[src/rtl/ovi_vector_responder_if.sv]
// ovi_vector_responder_if: OVI issue/completion bundle plus load/store petition and response lines
interface ovi_vector_responder_if #(
  parameter int INSTR_W = 32,
  parameter int OPND_W  = 32,
  parameter int VL_W    = 14
);
  logic               issue_valid;
  logic [INSTR_W-1:0] issue_instr;
  logic [OPND_W-1:0]  issue_opnd;
  logic [VL_W-1:0]    issue_vl;
  logic [2:0]         issue_sew;
  logic               issue_wb;
  logic               completed_valid;
  logic [OPND_W-1:0]  completed_data;
  logic               completed_illegal;
  logic               completed_timeout;
  logic               ls_load_valid;
  logic               ls_store_valid;
  logic [31:0]        ls_store_data;
  logic               mem_ready;
  logic               resp_load_valid;
  logic [31:0]        resp_load_data;
  logic               busy;
  logic               proto_err;
  modport master (
    output issue_valid, issue_instr, issue_opnd, issue_vl, issue_sew, issue_wb,
    output mem_ready, resp_load_valid, resp_load_data,
    input  completed_valid, completed_data, completed_illegal, completed_timeout,
    input  ls_load_valid, ls_store_valid, ls_store_data, busy, proto_err
  );
  modport slave (
    input  issue_valid, issue_instr, issue_opnd, issue_vl, issue_sew, issue_wb,
    input  mem_ready, resp_load_valid, resp_load_data,
    output completed_valid, completed_data, completed_illegal, completed_timeout,
    output ls_load_valid, ls_store_valid, ls_store_data, busy, proto_err
  );
endinterface

[src/rtl/ovi_vector_responder.sv]
// ovi_vector_responder: abstract VPU end of the OVI link; completes issued ops and drives load/store petitions
module ovi_vector_responder #(
  parameter int INSTR_W   = 32,
  parameter int OPND_W    = 32,
  parameter int VL_W      = 14,
  parameter int ARITH_LAT = 4,
  parameter int TIMEOUT   = 64
) (
  input logic CLK,
  input logic RST,
  ovi_vector_responder_if.slave bus
);
  localparam logic [6:0] OP_ARITH = 7'b1010111;
  localparam logic [6:0] OP_LOAD  = 7'b0000111;
  localparam logic [6:0] OP_STORE = 7'b0100111;
  localparam int LW = $clog2(ARITH_LAT + 1);
  localparam int TW = $clog2(TIMEOUT + 1);
  typedef enum logic [2:0] {IDLE, ARITH, LS_REQ, LS_WAIT, DONE} state_t;
  state_t            state;
  logic [6:0]        op;
  logic [OPND_W-1:0] opnd;
  logic [OPND_W-1:0] acc;
  logic [VL_W-1:0]   vl;
  logic [VL_W-1:0]   elem_cnt;
  logic [VL_W-1:0]   idx;
  logic              wb;
  logic              timed_out;
  logic [LW-1:0]     lat_cnt;
  logic [TW-1:0]     to_cnt;
  logic [6:0]        issue_op;
  logic              pet_gap;
  assign issue_op = bus.issue_instr[6:0];
  // a petition register still high means the previous cycle petitioned; skip one cycle
  assign pet_gap = bus.ls_load_valid | bus.ls_store_valid;
  always_ff @(posedge CLK or posedge RST)
    if (RST) begin
      state                 <= IDLE;
      op                    <= '0;
      opnd                  <= '0;
      acc                   <= '0;
      vl                    <= '0;
      elem_cnt              <= '0;
      idx                   <= '0;
      wb                    <= 1'b0;
      timed_out             <= 1'b0;
      lat_cnt               <= '0;
      to_cnt                <= '0;
      bus.completed_valid   <= 1'b0;
      bus.completed_data    <= '0;
      bus.completed_illegal <= 1'b0;
      bus.completed_timeout <= 1'b0;
      bus.ls_load_valid     <= 1'b0;
      bus.ls_store_valid    <= 1'b0;
      bus.ls_store_data     <= '0;
      bus.busy              <= 1'b0;
      bus.proto_err         <= 1'b0;
    end else begin
      bus.completed_valid   <= 1'b0;
      bus.completed_data    <= '0;
      bus.completed_illegal <= 1'b0;
      bus.completed_timeout <= 1'b0;
      bus.ls_load_valid     <= 1'b0;
      bus.ls_store_valid    <= 1'b0;
      if (bus.issue_valid && state != IDLE) bus.proto_err <= 1'b1;
      case (state)
        IDLE: if (bus.issue_valid) begin
          op        <= issue_op;
          opnd      <= bus.issue_opnd;
          vl        <= bus.issue_vl;
          wb        <= bus.issue_wb;
          elem_cnt  <= bus.issue_vl;
          idx       <= '0;
          acc       <= '0;
          timed_out <= 1'b0;
          lat_cnt   <= LW'(ARITH_LAT - 1);
          bus.busy  <= 1'b1;
          state     <= issue_op == OP_ARITH ? (ARITH_LAT == 1 ? DONE : ARITH) :
                       (issue_op == OP_LOAD || issue_op == OP_STORE) && bus.issue_vl != '0 ? LS_REQ : DONE;
        end
        ARITH: begin
          lat_cnt <= lat_cnt - 1'b1;
          if (lat_cnt <= LW'(1)) state <= DONE;
        end
        LS_REQ: if (bus.mem_ready && !pet_gap) begin
          if (op == OP_LOAD) begin
            bus.ls_load_valid <= 1'b1;
            to_cnt            <= '0;
            state             <= LS_WAIT;
          end else begin
            bus.ls_store_valid <= 1'b1;
            bus.ls_store_data  <= opnd[31:0] + 32'(idx);
            idx                <= idx + 1'b1;
            elem_cnt           <= elem_cnt - 1'b1;
            if (elem_cnt == VL_W'(1)) state <= DONE;
          end
        end
        LS_WAIT: if (bus.resp_load_valid) begin
          acc      <= acc + OPND_W'(bus.resp_load_data);
          elem_cnt <= elem_cnt - 1'b1;
          state    <= elem_cnt == VL_W'(1) ? DONE : LS_REQ;
        end else if (to_cnt == TW'(TIMEOUT - 1)) begin
          timed_out <= 1'b1;
          state     <= DONE;
        end else begin
          to_cnt <= to_cnt + 1'b1;
        end
        DONE: begin
          bus.completed_valid   <= 1'b1;
          bus.completed_data    <= op == OP_ARITH ? (wb ? opnd + OPND_W'(vl) : '0) : op == OP_LOAD ? acc : '0;
          bus.completed_illegal <= op != OP_ARITH && op != OP_LOAD && op != OP_STORE;
          bus.completed_timeout <= timed_out;
          bus.busy              <= 1'b0;
          state                 <= IDLE;
        end
        default: state <= IDLE;
      endcase
    end
endmodule
[src/flat_wrapper.sv]
// flat-port wrapper written by rule: the top's interface ports become plain ports
module ovi_vector_responder_flat 
#(
  parameter int INSTR_W   = 32,
  parameter int OPND_W    = 32,
  parameter int VL_W      = 14,
  parameter int ARITH_LAT = 4,
  parameter int TIMEOUT   = 64
)
  (CLK, RST, bus_issue_valid, bus_issue_instr, bus_issue_opnd, bus_issue_vl, bus_issue_sew, bus_issue_wb, bus_mem_ready, bus_resp_load_valid, bus_resp_load_data, bus_completed_valid, bus_completed_data, bus_completed_illegal, bus_completed_timeout, bus_ls_load_valid, bus_ls_store_valid, bus_ls_store_data, bus_busy, bus_proto_err);
  ovi_vector_responder_if #(.INSTR_W(INSTR_W), .OPND_W(OPND_W), .VL_W(VL_W)) bus_i ();
  input logic CLK;
  input logic RST;
  input wire logic [$bits(bus_i.issue_valid)-1:0] bus_issue_valid;
  input wire logic [$bits(bus_i.issue_instr)-1:0] bus_issue_instr;
  input wire logic [$bits(bus_i.issue_opnd)-1:0] bus_issue_opnd;
  input wire logic [$bits(bus_i.issue_vl)-1:0] bus_issue_vl;
  input wire logic [$bits(bus_i.issue_sew)-1:0] bus_issue_sew;
  input wire logic [$bits(bus_i.issue_wb)-1:0] bus_issue_wb;
  input wire logic [$bits(bus_i.mem_ready)-1:0] bus_mem_ready;
  input wire logic [$bits(bus_i.resp_load_valid)-1:0] bus_resp_load_valid;
  input wire logic [$bits(bus_i.resp_load_data)-1:0] bus_resp_load_data;
  output wire logic [$bits(bus_i.completed_valid)-1:0] bus_completed_valid;
  output wire logic [$bits(bus_i.completed_data)-1:0] bus_completed_data;
  output wire logic [$bits(bus_i.completed_illegal)-1:0] bus_completed_illegal;
  output wire logic [$bits(bus_i.completed_timeout)-1:0] bus_completed_timeout;
  output wire logic [$bits(bus_i.ls_load_valid)-1:0] bus_ls_load_valid;
  output wire logic [$bits(bus_i.ls_store_valid)-1:0] bus_ls_store_valid;
  output wire logic [$bits(bus_i.ls_store_data)-1:0] bus_ls_store_data;
  output wire logic [$bits(bus_i.busy)-1:0] bus_busy;
  output wire logic [$bits(bus_i.proto_err)-1:0] bus_proto_err;
  assign bus_i.issue_valid = bus_issue_valid;
  assign bus_i.issue_instr = bus_issue_instr;
  assign bus_i.issue_opnd = bus_issue_opnd;
  assign bus_i.issue_vl = bus_issue_vl;
  assign bus_i.issue_sew = bus_issue_sew;
  assign bus_i.issue_wb = bus_issue_wb;
  assign bus_i.mem_ready = bus_mem_ready;
  assign bus_i.resp_load_valid = bus_resp_load_valid;
  assign bus_i.resp_load_data = bus_resp_load_data;
  assign bus_completed_valid = bus_i.completed_valid;
  assign bus_completed_data = bus_i.completed_data;
  assign bus_completed_illegal = bus_i.completed_illegal;
  assign bus_completed_timeout = bus_i.completed_timeout;
  assign bus_ls_load_valid = bus_i.ls_load_valid;
  assign bus_ls_store_valid = bus_i.ls_store_valid;
  assign bus_ls_store_data = bus_i.ls_store_data;
  assign bus_busy = bus_i.busy;
  assign bus_proto_err = bus_i.proto_err;
  ovi_vector_responder #(.INSTR_W(INSTR_W), .OPND_W(OPND_W), .VL_W(VL_W), .ARITH_LAT(ARITH_LAT), .TIMEOUT(TIMEOUT)) u_core (.CLK(CLK), .RST(RST), .bus(bus_i));
endmodule
[config.mk]
export PLATFORM = asap7
export DESIGN_NAME = ovi_vector_responder_flat
export DESIGN_NICKNAME = d
export VERILOG_FILES = /design/src/rtl/ovi_vector_responder_if.sv /design/src/rtl/ovi_vector_responder.sv /design/src/flat_wrapper.sv
export SDC_FILE = /design/constraint.sdc
export NUM_CORES = 1
export LEC_CHECK = 0
export BUFFER_PORTS_ARGS = -buffer_cell BUFx2_ASAP7_75t_R
export CORE_AREA = 1.2 1.2 27.3 17.1
export CORNER = TC
export DETAILED_ROUTE_END_ITERATION = 8
export DIE_AREA = 0 0 28.5 18.3
export PLACE_DENSITY = 0.73
export SYNTH_ARGS = -nofsm -noshare
export SYNTH_HDL_FRONTEND = slang
export SYNTH_SLANG_ARGS = --single-unit
[constraint.sdc]
# times in ps, capacitances in fF
create_clock -name CLK -period 820 [get_ports CLK]
set_clock_uncertainty 15 [all_clocks]
set_input_delay 41 -clock CLK [delete_from_list [all_inputs] [get_ports CLK]]
set_output_delay 41 -clock CLK [all_outputs]
set_load 0.5 [all_outputs]
==> metrics.csv, run 1 <==
metric,value,unit
adder-cell share of the synthesized area,2.97,%
area grow syn2layout,18.7,%
"commonest non-fill, non-tap cells in the layout","BUFx2, DFFASRHQNx1, TIEHIx1",
"flops & latches, synth",199,
Avg Inst Size Synth,0.137,µm²
grt total ovfl,0,
Placement Rows,58,
"Seq/Total Area, Yosys",37.3,%
setup_tns,0,ps
Yosys top cell area share,37.3,%
RSZ-0062 raised after global routing,false,
CP max FO,17,
M4 wire length,567,µm
vias in the first global route,13900,
Total Power,0.00167,W
flop-to-flop setup slack,244,ps
GR Util All Layers,11.0,%
CP bufs+invs,1,
"Largest delay share family, worst path",simple AND/OR/NAND/NOR gates,
Mapped Area,202,µm²
Clock Root Buffer,BUFx8,
Yosys cell types,39,
Yosys warning total,1,
failing checks,negative hold slack,
Worst Path Arrival,621,ps
crit path cell chain,"NAND2x1, OR5x1, BUFx3, NOR3x1, OR5x1, OR5x1, OR3x1, OR3x1, OR3x1, XOR2x2, AND2x2",
crit-path max cell delay,71,ps
Synth area leader,DFFASRHQNx1,
max-slew violations,0,
starting density of the core,49.6,%
design area,240,µm²
I/O pin total,190,
Worst Tran Pin Value,311,ps
CTS Sinks,199,
xor-xnor portion of the synthesized cell area,10.2,%
Static Leak,182,nW
die extent in y,18.3,µm
die width,28.5,µm
Top Metal Used,M5,
Compound-Gate Fraction of Synth Area,22.1,%
detailed-route wire length,4800,µm
DR iter-0 viols,441,
Worst-path clk slew,15,ps
Worst Hold Class,input port to async pin,
synthesized instance count,1479,
"Hold Vio Cnt, Final",1,
H-Tree Depth,4,
"commonest non-fill, non-tap cell in the layout",BUFx2,
Setup WS post-layout,244,ps
clk buf depth,2,
Final Setup Violations,0,
post-synthesis simple-gate area fraction,21.1,%
drt via density,7.43,
asr flop ratio synth,100,%
crit path kind,flip-flop to flip-flop,
die area,522,µm²
"worst slack, placed",263,ps
hold slack final,-7.01,ps
outcome,"finished, violations left",
DRC,0,
CTS tree,done,
DP Area,222,µm²
Fmax,1740,MHz
Period minus WS final,576,ps
DRT M2 WL,1870,µm
Crit. End Element,flip-flop,
Crit-path slowest cell,DFFASRHQNx1,
largest net degree at the start of global routing,111,
Resized Gates After CTS,0,
routability cong.,0.609,
Peak VDD IR,2.81,mV
TritonCTS buffer count,17,
CP startpoint kind,flip-flop,
PortBufs,161,
length of routed M3 wiring,2220,µm
Routed wire per std cell,2.30,µm
ANT nets after route,0,
Setup Buffers After CTS,0,
Critical Path RT,866,ps
Worst-Skew Late Latency,83,ps
final net count,2053,
fin crit share,70.2,%
PD cells,6960,nW/µm²
Max transition margin,2.92,%
detailed placer's ending HPWL,3600,µm
largest family of logic cells by synthesized area,compound AO/OA/AOI/OAI gates,
core area,408,µm²
ys flop type,DFFASRHQNx1,
Pre-antenna DRT Iters,4,
layout cell share with drive strength beyond 1,42.1,%
global-route wire length before repair,7450,µm
Max-Cap Viols,0,
total number of vias,15500,
largest cells by area after synthesis,"DFFASRHQNx1, XNOR2x2, OA21x2",
diode count,0,
==> per-stage QoR <==
step | std cells | util [%]
floorplan | 1677 | -
global placement | 1913 | 54.4
detailed placement | 1913 | 54.4
CTS | 2089 | 58.7
global route | 2090 | 58.8
finish | 2090 | 58.8
==> cell usage after synthesis (26+ instances only) <==
library cell and n:
DFFASRHQNx1 199, INVx1 159, NAND2x1 120, AO21x1 115, AND2x2 103, OA21x2 103, XNOR2x2 78, BUFx2 74
AND3x1 66, OR3x1 58, OR2x2 55, XOR2x2 50, OAI21x1 43, MAJx2 41, AOI21x1 26, OA211x2 26
==> flip-flops by register name, indices dropped and copies added, names as in the netlist, 3 cells and up <==
register,flops
u_core.acc,32
u_core.bus.completed_data,32
u_core.bus.ls_store_data,32
u_core.opnd,32
u_core.elem_cnt,14
u_core.idx,14
u_core.vl,14
u_core.op,7
u_core.to_cnt,7
u_core.lat_cnt,3
u_core.state,3
==> power breakdown <==
part,total (W),switching [W],internal (W)
clock,0.000289,0.000125,0.000164
sequential,0.000496,0.000125,0.000372
combinational,0.000884,0.000412,0.000472
total,0.00167,0.000662,0.00101
==> tightest hold or removal path, stage by stage <==
cell and delay (ps):
BUFx2 15, BUFx2 20, INVx4 58
==> layout make-up <==
cell class,count,area [µm²]
Fill cell,2164,168
Multi-Input combinational cell,1043,114
Inverter,159,7.00
Tie cell,199,8.70
Clock buffer,21,6.07
Sequential cell,199,75.4
Tap cell,146,4.26
Clock inverter,11,1.08
Timing Repair Buffer,312,23.3
==> metal layers <==
metal  global-route usage (%)  vias up
M2                       28.3     8489
M6                          0        0
M3                       20.7     1182
M4                       2.60      140
M7                          0        -
M5                       2.49        0
M1                          -     5709
==> logic make-up (layout without fill, tap and decap cells) <==
logic type / Yosys count / count (layout)
flip-flops: 199 / 199
adder cells (fa/ha/maj): 44 / 44
other: 1 / 199
XOR/XNOR: 128 / 128
AO/OA/AOI/OAI: 400 / 400
AND/OR/NAND/NOR: 471 / 471
buffers and inverters: 236 / 503
==> final timing paths <==
check	startpoint	to	cells after the start
min in group CLK	bus_resp_load_data[27]	u_core.acc[27]	4
max in group asynchronous	RST	u_core.acc[3]	5
worst max register to register	u_core.op[4]	u_core.idx[13]	11
worst max-delay path	u_core.op[4]	u_core.idx[13]	11
worst min register to register	u_core.acc[21]	u_core.acc[21]	1
worst min-delay path	RST	u_core.bus.ls_store_data[10]	3
==> timing repair <==
item | 4_1_cts | 5_1_grt
setup endpoints to repair | 0 | 0
hold endpoints to repair | 142 | 0
hold buffers | 144 | 0
No activity file was read; power rests on OpenSTA's default activity.
==> run 2: changes to the inputs <==
PLACE_DENSITY = 0.76   (was 0.73)
clock period = 505 ps   (was 820 ps; I/O delays follow)
==> run 2 against run 1 <==
The flow now finishes without violations. Critical endpoint is now u_core.bus.completed_data[28]. Design area rose by 4.3%. Non-clock buffer count up 135. Sequential power up 56%. Via count is 5.4% higher. Hold slack better by 9.1 ps. Total power is 69% higher.
==> metrics.csv, run 2 (synthesis results as in run 1) <==
metric,value,unit
outcome,completed,
clk buf depth,2,
setup_tns,0,ps
most frequent cell on the critical path,OR3x1,
"commonest non-fill, non-tap cell in the layout",BUFx2,
diode count,0,
Crit-path slowest cell,DFFASRHQNx1,
global-route wire length before repair,7840,µm
CTS Sinks,199,
crit path cell chain,"BUFx3, NOR2x2, FAx1, MAJx2, OA221x2, OR3x1, OR3x1, NAND3x1, AO32x1, NAND2x1, OR5x1, XOR2x2, AO22x1",
Worst Setup EP,u_core.bus.completed_data[28],
largest net degree at the start of global routing,87,
grt total ovfl,0,
Clock Root Buffer,BUFx8,
Final Setup Violations,0,
Total Power,0.00282,W
Peak VDD IR,5.26,mV
H-Tree Depth,4,
reg2reg path depth,13,
detailed placer's ending HPWL,3800,µm
fin crit share,98.2,%
fillers,2128,
I/O pin total,190,
Period minus WS final,496,ps
design area,250,µm²
Worst Tran Pin Value,227,ps
Worst Hold Class,input port to flip-flop,
CP startpoint kind,flip-flop,
Worst Path Arrival,540,ps
RSZ-0062 raised after global routing,false,
Crit. End Element,flip-flop,
core area,408,µm²
crit-path max cell delay,69,ps
final net count,2188,
Static Leak,195,nW
routability cong.,0.613,
die width,28.5,µm
die area,522,µm²
Pre-antenna DRT Iters,4,
Max-Cap Viols,0,
Critical Path RT,549,ps
Fmax,2020,MHz
Critical R2R Launch,u_core.opnd[0],
Placement Rows,58,
total number of vias,16400,
crit path kind,flip-flop to flip-flop,
flop-to-flop setup slack,9,ps
Worst-path clk slew,17,ps
Max transition margin,29.1,%
vias in the first global route,14700,
GR Util All Layers,11.6,%
Routed wire per std cell,2.28,µm
worst setup path startpoint,u_core.opnd[0],
DRC,0,
Worst-Skew Late Latency,83,ps
CTS tree,done,
die extent in y,18.3,µm
ANT nets after route,0,
CP max FO,3,
"Hold Vio Cnt, Final",0,
Worst R2R End,u_core.bus.completed_data[28],
DP Area,226,µm²
starting density of the core,49.6,%
layout cell share with drive strength beyond 1,45.9,%
detailed-route wire length,5080,µm
max-slew violations,0,
drt via density,7.35,
DR iter-0 viols,400,
area grow syn2layout,23.8,%
"commonest non-fill, non-tap cells in the layout","BUFx2, DFFASRHQNx1, TIEHIx1",
PD cells,11300,nW/µm²
TritonCTS buffer count,17,
PortBufs,161,
## run 2: changes by cell type in the layout (fill, tap and decap cells not counted), sizes merged
| cell | previous run | this run |
|---|---|---|
| BUF | 333 | 471 |
| INV | 170 | 166 |
| CKINVDC | 0 | 1 |
## run 2: what timing repair did
action,in CTS,in global routing
gates resized for setup,0,1
setup buffers,0,5
hold buffers,227,1
setup endpoints to repair,0,4
hold endpoints to repair,150,7
## run 2: final cells by class
type	instances	area (µm²)	area share, %
multi-input combinational	1043	114	45.5
sequential	199	75.4	30.2
timing repair buffer	447	33.7	13.5
tie	199	8.70	3.48
inverter	159	7.01	2.80
clock buffer	24	6.18	2.47
tap	146	4.26	1.70
clock inverter	8	0.962	0.385
## run 2: how the worst min path moves through the flow
| stage | slack, ps | start | end | cells past startpoint |
|---|---|---|---|---|
| after floorplan | 17 | bus_issue_vl[12] | u_core.elem_cnt[12] | 2 |
| after global placement | 37 | RST | u_core.bus.ls_store_data[9] | 2 |
| after detailed placement | 37 | RST | u_core.bus.ls_store_data[9] | 2 |
| after CTS | 0.01 | bus_issue_vl[0] | u_core.vl[0] | 5 |
| after global routing | 0.3 | bus_issue_opnd[26] | u_core.opnd[26] | 5 |
| final | 2 | bus_resp_load_data[27] | u_core.acc[27] | 5 |
## run 2: through the flow
| stage | instances | utilization, % | hold WS (ps) | setup WS [ps] |
|---|---|---|---|---|
| 3_3_place_gp | 1960 | 55.4 | 37.0 | 16.6 |
| 3_5_place_dp | 1960 | 55.4 | 37.1 | 8.94 |
| 6_report | 2225 | 61.4 | 2.09 | 9.10 |
| 5_1_grt | 2225 | 61.4 | 0.285 | 1.01 |
| 4_1_cts | 2219 | 61.2 | 0.0123 | 3.89 |
| 2_1_floorplan | 1677 | - | 16.8 | 3.33 |
## run 2: where the power goes
group	internal, W	switching (W)
Combinational	0.000855	0.000739
Clock	0.000263	0.000197
Sequential	0.000604	0.000168
Total	0.00172	0.00110
## run 2: routing by layer
| layer | vias to the layer above | track usage [%] | wire length (µm) |
|---|---|---|---|
| M7 | - | 0 | 0 |
| M6 | 0 | 0 | 0 |
| M5 | 0 | 2.51 | 140 |
| M4 | 138 | 3.11 | 687 |
| M3 | 1246 | 22.0 | 2340 |
| M2 | 8994 | 29.4 | 1910 |
| M1 | 5979 | - | - |
## run 2: worst max-delay path: cells and delay by family (launching register included)
family | cells | cell delay (ps)
AO/OA/AOI/OAI | 3 | 88
XOR/XNOR | 1 | 35
adder cells (fa/ha/maj) | 2 | 68
buffers and inverters | 1 | 30
flip-flops | 1 | 69
AND/OR/NAND/NOR | 6 | 166
